### src/rtl/fifo_arb_pkg.sv
// Shared definitions for the FIFO write-port arbiter.
// Holds the arbiter state encoding and the default sizing constants
// used by fifo_wr_arbiter and rr_pick.
package fifo_arb_pkg;

    typedef enum logic {
        IDLE  = 1'b0,
        GRANT = 1'b1
    } arb_state_e;

    localparam int unsigned DEF_N         = 4;
    localparam int unsigned DEF_WIDTH     = 8;
    localparam int unsigned DEF_MAX_BURST = 4;

endpackage

### src/rtl/fifo_wr_arbiter_rr_pick.sv
// Round-robin picker: purely combinational.
// Returns the first set bit of req_i, scanning start_i, start_i+1, ...
// modulo N.
// Ports:
//   req_i    [N-1:0]          request vector
//   start_i  [$clog2(N)-1:0]  index where the scan begins
//   found_o                   1 if any request bit is set
//   idx_o    [$clog2(N)-1:0]  selected index (0 when found_o=0)
module rr_pick
    import fifo_arb_pkg::*;
#(
    parameter int unsigned N = DEF_N
) (
    input  logic [N-1:0]         req_i,
    input  logic [$clog2(N)-1:0] start_i,
    output logic                 found_o,
    output logic [$clog2(N)-1:0] idx_o
);

    localparam int unsigned IW = $clog2(N);

    logic [IW-1:0] cand;

    always_comb begin
        found_o = 1'b0;
        idx_o   = '0;
        cand    = '0;
        for (int unsigned i = 0; i < N; i++) begin
            cand = IW'((32'(start_i) + i) % N);
            if (!found_o && req_i[cand]) begin
                found_o = 1'b1;
                idx_o   = cand;
            end
        end
    end

endmodule

### src/rtl/fifo_wr_arbiter.sv
// Arbiter sharing one FIFO write port among N requesters.
// Round-robin grant with bursts of up to MAX_BURST beats per grant.
// Ports:
//   clk        single clock, rising edge
//   rst        synchronous active-high reset
//   req        [N-1:0]        per-requester beat valid
//   din        [N*WIDTH-1:0]  flattened beat data, slice n = din[n*WIDTH +: WIDTH]
//   ack        [N-1:0]        per-requester accept strobe (one-hot or zero)
//   fifo_full                 FIFO full flag
//   fifo_wrt                  FIFO write enable
//   fifo_din   [WIDTH-1:0]    FIFO write data (0 when not writing)
//   grant_id   [$clog2(N)-1:0] current owner (0 when not busy)
//   busy                      1 while a requester owns the port
module fifo_wr_arbiter
    import fifo_arb_pkg::*;
#(
    parameter int unsigned N         = DEF_N,
    parameter int unsigned WIDTH     = DEF_WIDTH,
    parameter int unsigned MAX_BURST = DEF_MAX_BURST
) (
    input  logic                 clk,
    input  logic                 rst,
    input  logic [N-1:0]         req,
    input  logic [N*WIDTH-1:0]   din,
    output logic [N-1:0]         ack,
    input  logic                 fifo_full,
    output logic                 fifo_wrt,
    output logic [WIDTH-1:0]     fifo_din,
    output logic [$clog2(N)-1:0] grant_id,
    output logic                 busy
);

    localparam int unsigned IW = $clog2(N);
    localparam int unsigned BW = (MAX_BURST > 1) ? $clog2(MAX_BURST) : 1;

    arb_state_e    state_q, state_d;
    logic [IW-1:0] owner_q, owner_d;
    logic [IW-1:0] rr_ptr_q, rr_ptr_d;
    logic [BW-1:0] beat_cnt_q, beat_cnt_d;

    logic [IW-1:0] owner_nxt;
    logic [IW-1:0] pick_start;
    logic          pick_found;
    logic [IW-1:0] pick_idx;
    logic          accept;
    logic          last_beat;
    logic          release_grant;

    assign owner_nxt = (owner_q == IW'(N - 1)) ? '0 : owner_q + 1'b1;

    // Single picker: in IDLE it scans from rr_ptr, in GRANT it pre-computes
    // the successor scan from owner+1 (the rr_ptr value a release would load).
    assign pick_start = (state_q == GRANT) ? owner_nxt : rr_ptr_q;

    rr_pick #(
        .N(N)
    ) u_pick (
        .req_i   (req),
        .start_i (pick_start),
        .found_o (pick_found),
        .idx_o   (pick_idx)
    );

    assign accept        = (state_q == GRANT) && req[owner_q] && !fifo_full && !rst;
    assign last_beat     = (beat_cnt_q == BW'(MAX_BURST - 1));
    assign release_grant = (state_q == GRANT) && (!req[owner_q] || (accept && last_beat));

    always_comb begin
        state_d    = state_q;
        owner_d    = owner_q;
        rr_ptr_d   = rr_ptr_q;
        beat_cnt_d = beat_cnt_q;
        unique case (state_q)
            IDLE: begin
                if (pick_found) begin
                    state_d    = GRANT;
                    owner_d    = pick_idx;
                    beat_cnt_d = '0;
                end
            end
            GRANT: begin
                if (accept) begin
                    beat_cnt_d = beat_cnt_q + 1'b1;
                end
                if (release_grant) begin
                    rr_ptr_d   = owner_nxt;
                    beat_cnt_d = '0;
                    if (pick_found) begin
                        owner_d = pick_idx;
                    end else begin
                        state_d = IDLE;
                    end
                end
            end
            default: state_d = IDLE;
        endcase
    end

    always_comb begin
        fifo_wrt = accept;
        ack      = accept ? (N'(1) << owner_q) : '0;
        fifo_din = '0;
        for (int unsigned n = 0; n < N; n++) begin
            if (accept && (owner_q == IW'(n))) begin
                fifo_din = din[n*WIDTH +: WIDTH];
            end
        end
    end

    assign busy     = (state_q == GRANT);
    assign grant_id = (state_q == GRANT) ? owner_q : '0;

    always_ff @(posedge clk) begin
        if (rst) begin
            state_q    <= IDLE;
            owner_q    <= '0;
            rr_ptr_q   <= '0;
            beat_cnt_q <= '0;
        end else begin
            state_q    <= state_d;
            owner_q    <= owner_d;
            rr_ptr_q   <= rr_ptr_d;
            beat_cnt_q <= beat_cnt_d;
        end
    end

endmodule
### config.mk
export PLATFORM = ihp-sg13g2
export DESIGN_NAME = fifo_wr_arbiter
export DESIGN_NICKNAME = d
export VERILOG_FILES = /design/src/rtl/fifo_arb_pkg.sv /design/src/rtl/fifo_wr_arbiter_rr_pick.sv /design/src/rtl/fifo_wr_arbiter.sv
export SDC_FILE = /design/constraint.sdc
export NUM_CORES = 1
export LEC_CHECK = 0
export ABC_AREA = 1
export BUFFER_PORTS_ARGS = -buffer_cell sg13g2_buf_2
export CORE_AREA = 18 18 81 84
export CTS_CLUSTER_SIZE = 8
export DETAILED_ROUTE_END_ITERATION = 10
export DIE_AREA = 0 0 99 102
export GPL_TIMING_DRIVEN = 0
export MAX_ROUTING_LAYER = Metal4
export PLACE_DENSITY = 0.75
export SETUP_SLACK_MARGIN = 0.02
export SYNTH_ARGS = -nofsm -noshare
export SYNTH_HDL_FRONTEND = slang
export SYNTH_SLANG_ARGS = --single-unit
export TNS_END_PERCENT = 5
### constraint.sdc
create_clock -name clk -period 1.54 [get_ports clk]
set_input_delay 0.077 -clock clk [delete_from_list [all_inputs] [get_ports clk]]
set_output_delay 0.077 -clock clk [all_outputs]
set_load 0.02 [all_outputs]
# --- Word level (Yosys, flattened, before mapping) ---
# Cells that the tools add are included.
op_classes:
  order_cmp: 5
  addsub: 5
  n_shift: 1
  eq_ne: 7
  bitwise_logic: 1
  n_reduce_logical: 22
  n_mux: 36
op_table:
  columns: ["cell", "n"]
  rows:
  - ["8-bit two-way mux", 4]
  - ["2-bit two-way mux", 12]
  - ["2-bit by 3-bit < comparator with 1-bit output (second input constant)", 5]
  - ["1-bit logical AND", 12]
  - ["1-bit two-way mux", 11]
  - ["1-bit binary-select mux with 2-bit select", 5]
  - ["2-bit one-hot mux with 2 select lines", 2]
  - ["2-bit by 1-bit adder with 2-bit output (second input constant)", 3]
  - ["2-bit equality test (second input constant)", 3]
  - ["1-bit zero test", 6]
  - ["2-bit adder (second input constant)", 2]
  - ["4-bit two-way mux", 1]
  - ["2-bit AND reduction", 2]
  - ["1-bit by 2-bit << shifter with 4-bit output (first input constant)", 1]
  - ["3-bit by 1-bit != test with 1-bit output (second input constant)", 1]
  - ["2-bit by 1-bit equality test with 1-bit output (second input constant)", 1]
  - ["2-bit zero test", 1]
  - ["2-bit by 1-bit != test with 1-bit output (second input constant)", 1]
  - ["2-bit != test (second input constant)", 1]
  - ["1-bit one-hot mux with 2 select lines", 1]
  - ["1-bit logical OR", 1]
  - ["1-bit inverter", 1]
word_totals:
  register_bits: 7
  out_inout_bits: 16
  in_bits: 39
  word_cells: 81

# --- Depth between registers and ports, before layout ---
# Gate-level depths: netlist (run 1).
logic_depth:
  ltp_word: 18
  ltp_mapped: 15
  mapped_depth_nobuf: 15

# --- Modules after synthesis ---
# From an unflattened synthesis (run 1), not the netlist that was laid out.
unflattened:
  hier_cells: 187
  area_unflattened_um2: 1925.0
modules_own_cells:
  columns: ["module", "area_per_inst_um2", "n_inst", "cells_each", "seq_area_each_um2"]
  rows:
  - ["fifo_wr_arbiter", 1429.7, 1, 136, 342.9]
  - ["rr_pick", 495.3, 1, 51, 0.0]

# --- Worst setup path after synthesis (run 1) ---
# Ideal clock, no wire load.
synth_timing:
  kind: "reg2out"
  from: "reg owner_q[1]"
  to: "out fifo_din[1]"
  t_required_ns: 1.463
  stages_incl_launch_ff: 10
  path_slack_ns: 0.192
  arrival_time_ns: 1.271
  path_cell_list: "dfrbpq_1 -> inv_2 -> nand2_1 -> o21ai_1 -> nor3_1 -> nor3_2 -> inv_2 -> nor3_2 -> a22oi_1 -> nand2_1"
synth_via:
  elab_chain_len: 10
synth_rtl:
  columns: ["element", "line", "rtl"]
  rows:
  - ["start, declared", "fifo_wr_arbiter.sv:37", "logic [IW-1:0] owner_q, owner_d;"]
  - ["start signal, assigned", "fifo_wr_arbiter.sv:121", "owner_q <= owner_d;"]
  - ["1-bit binary-select mux with 2-bit select *", "fifo_wr_arbiter.sv:64", "assign accept = (state_q == GRANT) && req[owner_q] && !fifo_full && !rst;"]
  - ["1-bit two-way mux (implied by the code) *", "fifo_wr_arbiter.sv:64", null]
  - ["1-bit logical AND * (3 in series)", "fifo_wr_arbiter.sv:64", null]
  - ["via fifo_wrt", "fifo_wr_arbiter.sv:27", "output logic fifo_wrt,"]
  - ["1-bit logical AND", "fifo_wr_arbiter.sv:104", "if (accept && (owner_q == IW'(n))) begin"]
  - ["8-bit two-way mux (3 in series)", "fifo_wr_arbiter.sv:104", null]
  - ["8-bit two-way mux *", "fifo_wr_arbiter.sv:104", null]
  - ["end, declared", "fifo_wr_arbiter.sv:28", "output logic [WIDTH-1:0] fifo_din,"]
# Mark *: on every way through the listed nets, which the timed path passes. The rest lies on a longest branch. The select of a mux whose other input is x is not followed.

# --- Worst setup path in the final report (run 1) ---
layout_timing:
  from: "reg owner_q[1]"
  to: "out fifo_din[0]"
layout_via:
  elab_chain_len: 10
layout_rtl:
  columns: ["element", "line"]
  rows:
  - ["1-bit binary-select mux with 2-bit select", "fifo_wr_arbiter.sv:64"]
  - ["1-bit two-way mux (implied by the code)", "fifo_wr_arbiter.sv:64"]
  - ["1-bit logical AND (3 in series)", "fifo_wr_arbiter.sv:64"]
  - ["1-bit logical AND", "fifo_wr_arbiter.sv:104"]
  - ["8-bit two-way mux (3 in series)", "fifo_wr_arbiter.sv:104"]
  - ["8-bit two-way mux *", "fifo_wr_arbiter.sv:104"]
# Every way passes the cells marked *; elsewhere a longest branch is shown, timed or not. The select of a mux whose other input is x is not followed.

==> flow_summary.json, run 1 <==
{
  "worstReg2RegStart": "busy$_SDFF_PP0_",
  "synth.distinct_cells": 20,
  "critPathRequiredTime_ns": 1.46,
  "reg2reg_depth": 12,
  "period_needed_ns": 1.42,
  "gpl.final_weighted_congestion": 0.588,
  "io_buffers": 54,
  "die-width_um": 99,
  "dpl.hpwl_um": 3750,
  "cp_num_cells": 11,
  "final_hold_vio_count": 0,
  "worst_path_top_cell_family_by_delay": "simple AND/OR/NAND/NOR gates",
  "die_area_sq_um": 10100,
  "detail_route.iter0.violations": 72,
  "timing.critical_path.cells": "inv_4 -> nand2_2 -> o21ai_1 -> nor3_2 -> nor3_2 -> inv_2 -> nor3_2 -> buf_8 -> a22oi_1 -> nand3_1 -> buf_2",
  "ant_nets": 0,
  "ir_worst_vdd_mv": 8.80,
  "grt_pass1_wl_um": 6730,
  "timing.reg2reg.setup_slack_ns": 0.14,
  "worstPathMaxFanout": 8,
  "clock_power_share_pct": 7.2,
  "clockBufferDepth": 2,
  "rr_endpoint": "beat_cnt_q[0]$_SDFFE_PP0P_",
  "fill_cells": 239,
  "yosys_warnings": 1,
  "critPathLaunchType": "flip-flop",
  "static-leakage-power_uw": 0.121,
  "final_min_period_over_clock_period_pct": 92.2,
  "yosys.cell_count.top_type": "nand2_1",
  "netlist_top_cells_count": "nand2_1 (47), inv_1 (15), a22oi_1 (14)",
  "coreArea_sq_um": 4010,
  "synth.area.top_cells": "dfrbpq_1 (23%), nand2_1 (23%), a22oi_1 (10%)",
  "syn_avg_cell_area_sq_um": 10.4,
  "drt-wirelength-per-cell_um": 19.9,
  "placedInstanceArea_sq_um": 2080,
  "synth_seq_area_share_pct": 22.7,
  "num_antenna_cells": 0,
  "timing.slew.headroom_pct": 93.4,
  "synth.ff_latch_count": 7,
  "crit_path_max_incr_delay_ns": 0.22,
  "maxCapViolations": 0,
  "cellPowerDensity_nw_per_um2": 508,
  "insertion_delay_of_the_later_clocked_pin_in_the_worst_skew_pair_ns": 0.15,
  "p_int_uw": 665,
  "max_fanout_violation_count": 0,
  "yosysTopAreaCellShare_pct": 22.7,
  "final_design_area_no_fill_sq_um": 2310,
  "grt_antenna_before_repair": 0,
  "netlist_area_sq_um": 1510,
  "grt_start_max_net_pins": 9,
  "clock_sink_count": 7,
  "numCtsBuffers": 3,
  "tritoncts_clock_tree": "done",
  "timing.hold.worst.class": "in2reg",
  "hold-path-endpoint": "busy$_SDFF_PP0_",
  "clock-skew-final_ns": 0.00628,
  "grt_setup_unrepaired": "true",
  "layout-drive-gt1-share_pct": 38.8,
  "setup-tns-final_ns": 0,
  "route.detailed.drc": 0,
  "crit_path_end_kind": "primary output",
  "switching_share_pct": 43.3,
  "first_pass_drt_iterations": 5,
  "clk_pin_slew_worst_paths_ns": 0.05,
  "share_seq_of_total_power_pct": 31.6,
  "die_h_um": 102,
  "cts_htree_levels": 1,
  "totalWireLength_um": 4510,
  "root_buffer": "buf_2",
  "cell_repeated_most_along_the_worst_path": "nor3_2",
  "overflow": 0,
  "synthDominantAreaCellType": "dfrbpq_1",
  "area_delta_synth_final_pct": 52.8,
  "worst_hold_startpoint": "rst",
  "power.net_switching_uw": 508,
  "timing.critical_path.buf_inv": 4,
  "n_tap_cell": 0,
  "ctsHoldBuffers": 0,
  "critPathArrivalTime_ns": 1.34,
  "fmax_mhz": 704,
  "cell_type_of_the_slowest_stage_on_the_worst_timing_path": "dfrbpq_2",
  "finish.net_count": 267,
  "first_global_vias": 1141,
  "worstSetupPathType": "reg2out",
  "timing_worst_slew_pin_value_ns": 0.166,
  "setup_violations": 0,
  "timing.hold.worst_path_depth": 2,
  "fp-row-count": 17,
  "initial_utilization_pct": 37.7,
  "share_comb_of_total_power_pct": 61.3,
  "synth_flop_cell": "dfrbpq_1",
  "io_pins": 55,
  "run_status": "completed",
  "postSynthCellCount": 146,
  "finalMaxSlewViolations": 0,
  "routed_via_density": 5.10,
  "route.vias.total": 1157,
  "total_routing_usage_gr_pct": 8.09
}
-- worst max path at each step --
stage,startpoint,slack (ns),to
finish,owner_q[1]$_SDFFE_PP0P_,0.12,fifo_din[0]
global route,busy$_SDFF_PP0_,-0.004,beat_cnt_q[1]$_SDFFE_PP0P_
CTS,owner_q[1]$_SDFFE_PP0P_,0.01,fifo_din[5]
detailed placement,busy$_SDFF_PP0_,0.03,owner_q[1]$_SDFFE_PP0P_
global placement,busy$_SDFF_PP0_,0.11,owner_q[1]$_SDFFE_PP0P_
floorplan,owner_q[1]$_SDFFE_PP0P_,0.19,fifo_din[1]
-- kinds of logic (layout without fill, tap and decap cells) --
kind of cell | Yosys count | after routing | synth area share (%)
XOR/XNOR | 1 | 1 | 0.961
buffers and inverters | 19 | 94 | 7.33
AO/OA/AOI/OAI | 26 | 26 | 17.3
AND/OR/NAND/NOR | 92 | 92 | 51.3
other | 1 | 7 | 0.480
flip-flops | 7 | 7 | 22.7
-- cell type report --
| type | count | area [sq um] | share of cell area (%) |
|---|---|---|---|
| repair buffers | 71 | 688 | 29.8 |
| clock inverters | 1 | 5.44 | 0.236 |
| multi-input cells | 119 | 1070 | 46.4 |
| tie cells | 7 | 50.8 | 2.20 |
| clock buffers | 3 | 27.2 | 1.18 |
| flip-flops and latches | 7 | 348 | 15.1 |
| inverters | 19 | 118 | 5.11 |
-- stage by stage --
step | utilization [%] | std cells | hold WS (ns) | total power [uW] | setup slack (ns)
after global routing | 57.6 | 227 | 0.0363 | 1280 | -0.00362
after global placement | 51.0 | 206 | 0.203 | 978 | 0.108
final | 57.6 | 227 | 0.0420 | 1170 | 0.120
after detailed placement | 51.9 | 211 | 0.205 | 994 | 0.0289
after CTS | 54.0 | 218 | 0.0393 | 1100 | 0.0101
after floorplan | - | 152 | 0.130 | 827 | 0.192
-- sequential cells by signal, summed over array words and instances, names as in the netlist --
signal,count
rr_ptr_q,2
owner_q,2
beat_cnt_q,2
busy,1
-- cells in the final DEF (no fill, tap or decap), types with 2 or more instances in the layout --
cell type	count
inv_1	16
buf_8	4
nor3_2	5
dfrbpq_1	4
inv_4	2
a22oi_1	14
nor2_2	6
nand3_1	9
a21oi_1	5
nand2_1	45
nor2b_1	2
inv_2	2
buf_1	11
buf_2	58
nand2b_1	3
nor2_1	12
nand2_2	6
o21ai_1	7
tiehi	7
dfrbpq_2	3
-- metal layers --
metal | vias up | part of all wire (%) | wire length [um] | global-route usage, %
Metal5 | - | 0 | 0 | -
Metal4 | 0 | 1.7 | 77 | 0
Metal3 | 22 | 53 | 2370 | 10.7
Metal2 | 491 | 46 | 2060 | 12.9
Metal1 | 644 | - | - | -
-- timing repair --
action	4_1_cts	5_1_grt
setup endpoints to repair	12	16
endpoints found under the hold margin	0	0
setup buffers	3	9
resized for setup	7	16
pin swaps	2	9
-- worst reg2reg max path, stage delays in order (launching register included) --
cell	delay [ns]
dfrbpq_2	0.20
buf_8	0.08
nand2_2	0.04
inv_1	0.05
nor2_2	0.13
nand3_1	0.17
nand2_2	0.08
nor2_1	0.05
nor2_2	0.10
nand4_1	0.17
nand2_1	0.09
nand2_1	0.06
nor2b_1	0.07
-- power by group through the flow --
stage                     clock, uW  sequential (uW)  combinational, uW
after floorplan                   0              364                463
after global placement            0              370                608
after detailed placement          0              364                629
after CTS                      86.3              361                650
after global routing           95.6              378                810
final                          83.9              370                719
Note: power is estimated with default switching activity, not from simulation.
==> run 2: changes to the inputs <==
==> constraint.sdc (replaced) <==
create_clock -name clk -period 1.6 [get_ports clk]
set_input_delay 0.08 -clock clk [delete_from_list [all_inputs] [get_ports clk]]
set_output_delay 0.08 -clock clk [all_outputs]
set_load 0.02 [all_outputs]
==> flow_summary.json, run 2 (same netlist as run 1, synthesis figures left out) <==
{
  "finalMaxSlewViolations": 0,
  "crit_path_end_kind": "primary output",
  "final_min_period_over_clock_period_pct": 94.1,
  "clock_sink_count": 7,
  "static-leakage-power_uw": 0.122,
  "die_h_um": 102,
  "share_comb_of_total_power_pct": 59.9,
  "die_area_sq_um": 10100,
  "final_hold_vio_count": 0,
  "detail_route.iter0.violations": 78,
  "totalWireLength_um": 4440,
  "dpl.hpwl_um": 3750,
  "minimum_setup_slack_in_the_final_design_ns": 0.0952,
  "worstPathMaxFanout": 8,
  "route.detailed.drc": 0,
  "commonest_non_fill_non_tap_cell_in_the_layout": "buf_2",
  "initial_utilization_pct": 37.7,
  "setup_violations": 0,
  "route.vias.total": 1164,
  "fp-row-count": 17,
  "critPathLaunchType": "flip-flop",
  "ir_worst_vdd_mv": 6.51,
  "period_needed_ns": 1.50,
  "ctsHoldBuffers": 0,
  "area_delta_synth_final_pct": 47.9,
  "routed-wl-metal3_um": 2320,
  "io_buffers": 54,
  "num_antenna_cells": 0,
  "p_int_uw": 612,
  "critPathArrivalTime_ns": 1.42,
  "fmax_mhz": 665,
  "die-width_um": 99,
  "total_routing_usage_gr_pct": 7.96,
  "ant_nets": 0,
  "routed_via_density": 5.24,
  "n_tap_cell": 0,
  "first_global_vias": 1121,
  "layout_common_cells": "buf_2 (58), nand2_1 (46), inv_1 (16)",
  "grt_antenna_before_repair": 0,
  "tritoncts_clock_tree": "done",
  "numCtsBuffers": 3,
  "timing.slew.headroom_pct": 93.3,
  "first_pass_drt_iterations": 4,
  "cts_htree_levels": 1,
  "critPathRequiredTime_ns": 1.52,
  "worstSetupPathType": "reg2out",
  "metal2Wirelength_um": 2030,
  "coreArea_sq_um": 4010,
  "share_seq_of_total_power_pct": 32.6,
  "largestRegisters": "beat_cnt_q (2), owner_q (2), rr_ptr_q (2)",
  "drt-wirelength-per-cell_um": 20.0,
  "finish.net_count": 262,
  "place_worst_setup_slack_ns": 0.0889,
  "timing_worst_slew_pin_value_ns": 0.168,
  "max_fanout_violation_count": 0,
  "root_buffer": "buf_2",
  "grt_start_max_net_pins": 9,
  "switching_share_pct": 43.2,
  "placedCellCount": 211,
  "run_status": "completed",
  "clock_power_share_pct": 7.5,
  "grt_setup_unrepaired": "true",
  "grt_pass1_wl_um": 6620,
  "maxCapViolations": 0,
  "clock-skew-final_ns": 0.00531,
  "layout-drive-gt1-share_pct": 38.3,
  "gpl.final_weighted_congestion": 0.588,
  "clk_pin_slew_worst_paths_ns": 0.05,
  "cellPowerDensity_nw_per_um2": 483,
  "overflow": 0,
  "metal4WireLength_um": 90,
  "insertion_delay_of_the_later_clocked_pin_in_the_worst_skew_pair_ns": 0.15,
  "clockBufferDepth": 2,
  "io_pins": 55,
  "timing.hold.worst.class": "in2reg",
  "power.net_switching_uw": 467,
  "finish.cell_count_without_fillers": 222
}
==> run 2: final cells by class <==
type                            instances  area (sq um)
Sequential cell                         7           347
Multi-Input combinational cell        119          1060
Timing Repair Buffer                   66           633
Inverter                               19           111
Clock buffer                            3          27.2
Tie cell                                7          50.8
Clock inverter                          1          5.44
Fill cell                             253          1770
==> run 2: what timing repair did <==
action | in CTS | in global routing
setup buffers | 0 | 7
gates resized for setup | 5 | 11
setup endpoints to repair | 8 | 13
pin swaps | 0 | 9
==> run 2: power by group through the flow <==
stage / Clock [uW] / Sequential, uW / Combinational, uW
2_1_floorplan: 0 / 350 / 446
3_3_place_gp: 0 / 356 / 586
3_5_place_dp: 0 / 351 / 605
4_1_cts: 83.1 / 347 / 613
5_1_grt: 92.0 / 358 / 734
6_report: 80.4 / 352 / 646
==> run 2: final timing paths <==
kind,start,slack (ns),to,depth (start not counted)
setup / recovery,owner_q[0]$_SDFFE_PP0P_,0.1,fifo_din[1],11
hold / removal,rst,0.04,busy$_SDFF_PP0_,2
setup reg to reg,busy$_SDFF_PP0_,0.19,beat_cnt_q[0]$_SDFFE_PP0P_,12
hold reg to reg,rr_ptr_q[0]$_SDFFE_PP0P_,0.32,rr_ptr_q[0]$_SDFFE_PP0P_,2
==> run 2: through the flow <==
stage,area [sq um],power [uW],util (%),hold WS (ns),setup TNS [ns]
detailed placement,2080,956,51.9,0.208,0
finish,2240,1080,55.7,0.0440,0
global placement,2040,941,51.0,0.206,0
global route,2240,1180,55.7,0.0347,-0.0250
CTS,2130,1040,53.1,0.0423,0
floorplan,1550,796,-,0.133,0
==> run 2: layer usage <==
metal   track usage [%]  share of wire [%]  vias to the layer above
Metal5                -                  0                        -
Metal4                0                2.0                        0
Metal3             10.5                 52                       24
Metal2             12.7                 46                      506
Metal1                -                  -                      634
==> run 2: worst max-delay path, cell delays in order, from the launching register on <==
cell      delay, ns
dfrbpq_2       0.22
inv_2          0.08
nand2_1        0.09
nor2_1         0.08
nor3_2         0.07
nor3_2         0.15
inv_2          0.09
nor3_2         0.15
buf_8          0.12
a22oi_1        0.06
nand2_1        0.04
buf_2          0.10
==> run 3: changes to the inputs <==
--- a/config.mk
+++ b/config.mk
@@ -7,13 +7,15 @@
 export LEC_CHECK = 0
 export ABC_AREA = 1
 export BUFFER_PORTS_ARGS = -buffer_cell sg13g2_buf_2
-export CORE_AREA = 18 18 81 84
+export CELL_PAD_IN_SITES_DETAIL_PLACEMENT = 1
+export CELL_PAD_IN_SITES_GLOBAL_PLACEMENT = 1
+export CORE_MARGIN = 18
+export CORE_UTILIZATION = 31
 export CTS_CLUSTER_SIZE = 8
 export DETAILED_ROUTE_END_ITERATION = 10
-export DIE_AREA = 0 0 99 102
 export GPL_TIMING_DRIVEN = 0
 export MAX_ROUTING_LAYER = Metal4
-export PLACE_DENSITY = 0.75
+export PLACE_DENSITY = 0.86
 export SETUP_SLACK_MARGIN = 0.02
 export SYNTH_ARGS = -nofsm -noshare
 export SYNTH_HDL_FRONTEND = slang
==> flow_summary.json, run 3 (same netlist as run 1, synthesis figures left out) <==
{
  "area_delta_synth_final_pct": 55.1,
  "num_antenna_cells": 0,
  "fmax_mhz": 656,
  "total_routing_usage_gr_pct": 8.14,
  "metal2Wirelength_um": 2730,
  "run_status": "completed",
  "routed_via_density": 5.14,
  "timing_worst_slew_pin_value_ns": 0.181,
  "totalWireLength_um": 5270,
  "grt_start_max_net_pins": 9,
  "static-leakage-power_uw": 0.133,
  "clock-skew-final_ns": 0.00779,
  "ant_nets": 0,
  "finish.net_count": 272,
  "placedCellCount": 211,
  "timing.hold.worst_path_depth": 2,
  "clk_pin_slew_worst_paths_ns": 0.06,
  "initial_utilization_pct": 32.1,
  "minimum_setup_slack_in_the_final_design_ns": 0.0765,
  "overflow": 0,
  "drt-wirelength-per-cell_um": 22.7,
  "final_design_area_no_fill_sq_um": 2340,
  "crit_path_max_incr_delay_ns": 0.22,
  "io_buffers": 54,
  "reg2reg_depth": 15,
  "route.vias.total": 1193,
  "routed-wl-metal3_um": 2500,
  "first_pass_drt_iterations": 4,
  "setup-tns-final_ns": 0,
  "route.detailed.drc": 0,
  "final_hold_vio_count": 0,
  "cts_htree_levels": 1,
  "critPathLaunchType": "flip-flop",
  "timing.slew.headroom_pct": 92.8,
  "die-width_um": 106,
  "final_min_period_over_clock_period_pct": 95.2,
  "clockBufferDepth": 2,
  "commonest_non_fill_non_tap_cell_in_the_layout": "buf_2",
  "numCtsBuffers": 3,
  "timing.critical_path.cells": "buf_8 -> nand2_2 -> inv_1 -> nor2_2 -> nand2_1 -> nand2_1 -> nor2_1 -> nor2_2 -> nand3_1 -> nand4_1 -> buf_2 -> nand2_1 -> nand2_1 -> nand2_1 -> nor2b_1",
  "regArea_sq_um": 347,
  "root_buffer": "buf_2",
  "worstSetupPathType": "reg2reg",
  "layout_common_cells": "buf_2 (60), nand2_1 (46), inv_1 (16)",
  "die_h_um": 106,
  "period_needed_ns": 1.52,
  "cell_type_of_the_slowest_stage_on_the_worst_timing_path": "dfrbpq_1",
  "detail_route.iter0.violations": 67,
  "setup_violations": 0,
  "worstPathMaxFanout": 8,
  "multiInputGateArea_sq_um": 1080,
  "maxCapViolations": 0,
  "critPathArrivalTime_ns": 1.57,
  "die_area_sq_um": 11200,
  "max_fanout_violation_count": 0,
  "clock_sink_count": 7,
  "cellPowerDensity_nw_per_um2": 508,
  "layout-drive-gt1-share_pct": 37.9,
  "crit_path_end_kind": "flip-flop",
  "ir_worst_vdd_mv": 6.01,
  "place_worst_setup_slack_ns": 0.0434,
  "finish.cell_count_without_fillers": 232,
  "grt_pass1_wl_um": 7300,
  "placedInstanceArea_sq_um": 2080,
  "coreArea_sq_um": 4700,
  "first_global_vias": 1156,
  "fill_cells": 392,
  "fp-row-count": 18,
  "largestRegisters": "beat_cnt_q (2), owner_q (2), rr_ptr_q (2)",
  "tritoncts_clock_tree": "done",
  "dpl.hpwl_um": 4040,
  "gpl.final_weighted_congestion": 0.592,
  "ctsHoldBuffers": 0,
  "cell_repeated_most_along_the_worst_path": "nand2_1",
  "finalMaxSlewViolations": 0,
  "grt_antenna_before_repair": 0,
  "n_tap_cell": 0,
  "grt_setup_unrepaired": "true",
  "critPathRequiredTime_ns": 1.65,
  "timing.hold.worst.class": "in2reg",
  "insertion_delay_of_the_later_clocked_pin_in_the_worst_skew_pair_ns": 0.16,
  "io_pins": 55,
  "metal4WireLength_um": 35
}
[run 3: cell count changes in the layout (fill, tap and decap cells not counted)]
cell	previous run	this run
buf_1	6	15
buf_2	58	60
buf_4	3	0
buf_8	2	4
inv_2	4	2
inv_4	0	2
nor3_1	2	0
nor3_2	4	6
[run 3: through the flow]
stage | hold slack (ns) | util, % | power, uW
final | 0.0336 | 49.8 | 1190
after global routing | 0.0244 | 49.8 | 1300
after CTS | 0.0383 | 45.6 | 1070
after detailed placement | 0.208 | 44.3 | 967
after global placement | 0.205 | 43.5 | 950
after floorplan | 0.133 | - | 796
[run 3: timing repair]
action,4_1_cts,5_1_grt
resized for setup,5,16
gates cloned,0,0
pin swaps,1,9
setup endpoints to repair,10,13
setup buffers,2,15
[run 3: worst paths after layout]
check / to / slack [ns] / startpoint
setup reg to reg: beat_cnt_q[1]$_SDFFE_PP0P_ / 0.08 / busy$_SDFF_PP0_
hold / removal: busy$_SDFF_PP0_ / 0.03 / rst
setup / recovery: beat_cnt_q[1]$_SDFFE_PP0P_ / 0.08 / busy$_SDFF_PP0_
hold reg to reg: rr_ptr_q[0]$_SDFFE_PP0P_ / 0.34 / rr_ptr_q[0]$_SDFFE_PP0P_
[run 3: where the power goes]
group	internal (uW)	switching, uW
registers	318	34.2
logic	301	453
clock network	39.0	47.0
[run 3: critical path: cells and delay by family (launching register included)]
family / cells / cell delay (ns)
buf+inv: 3 / 0.25
simple gates: 12 / 0.92
flops: 1 / 0.22
[run 3: cell type report]
class	count	area share, %
tie	7	2.17
sequential	7	14.8
clock inverter	1	0.232
clock buffer	3	1.16
multi-input combinational	119	45.9
timing repair buffer	76	30.7
inverter	19	5.03
[run 3: metal layers]
layer | share of wire (%) | track usage, % | vias up
Metal3 | 48 | 9.80 | 4
Metal4 | 0.66 | 0 | 0
Metal5 | 0 | - | -
Metal2 | 52 | 14.1 | 537
Metal1 | - | - | 652
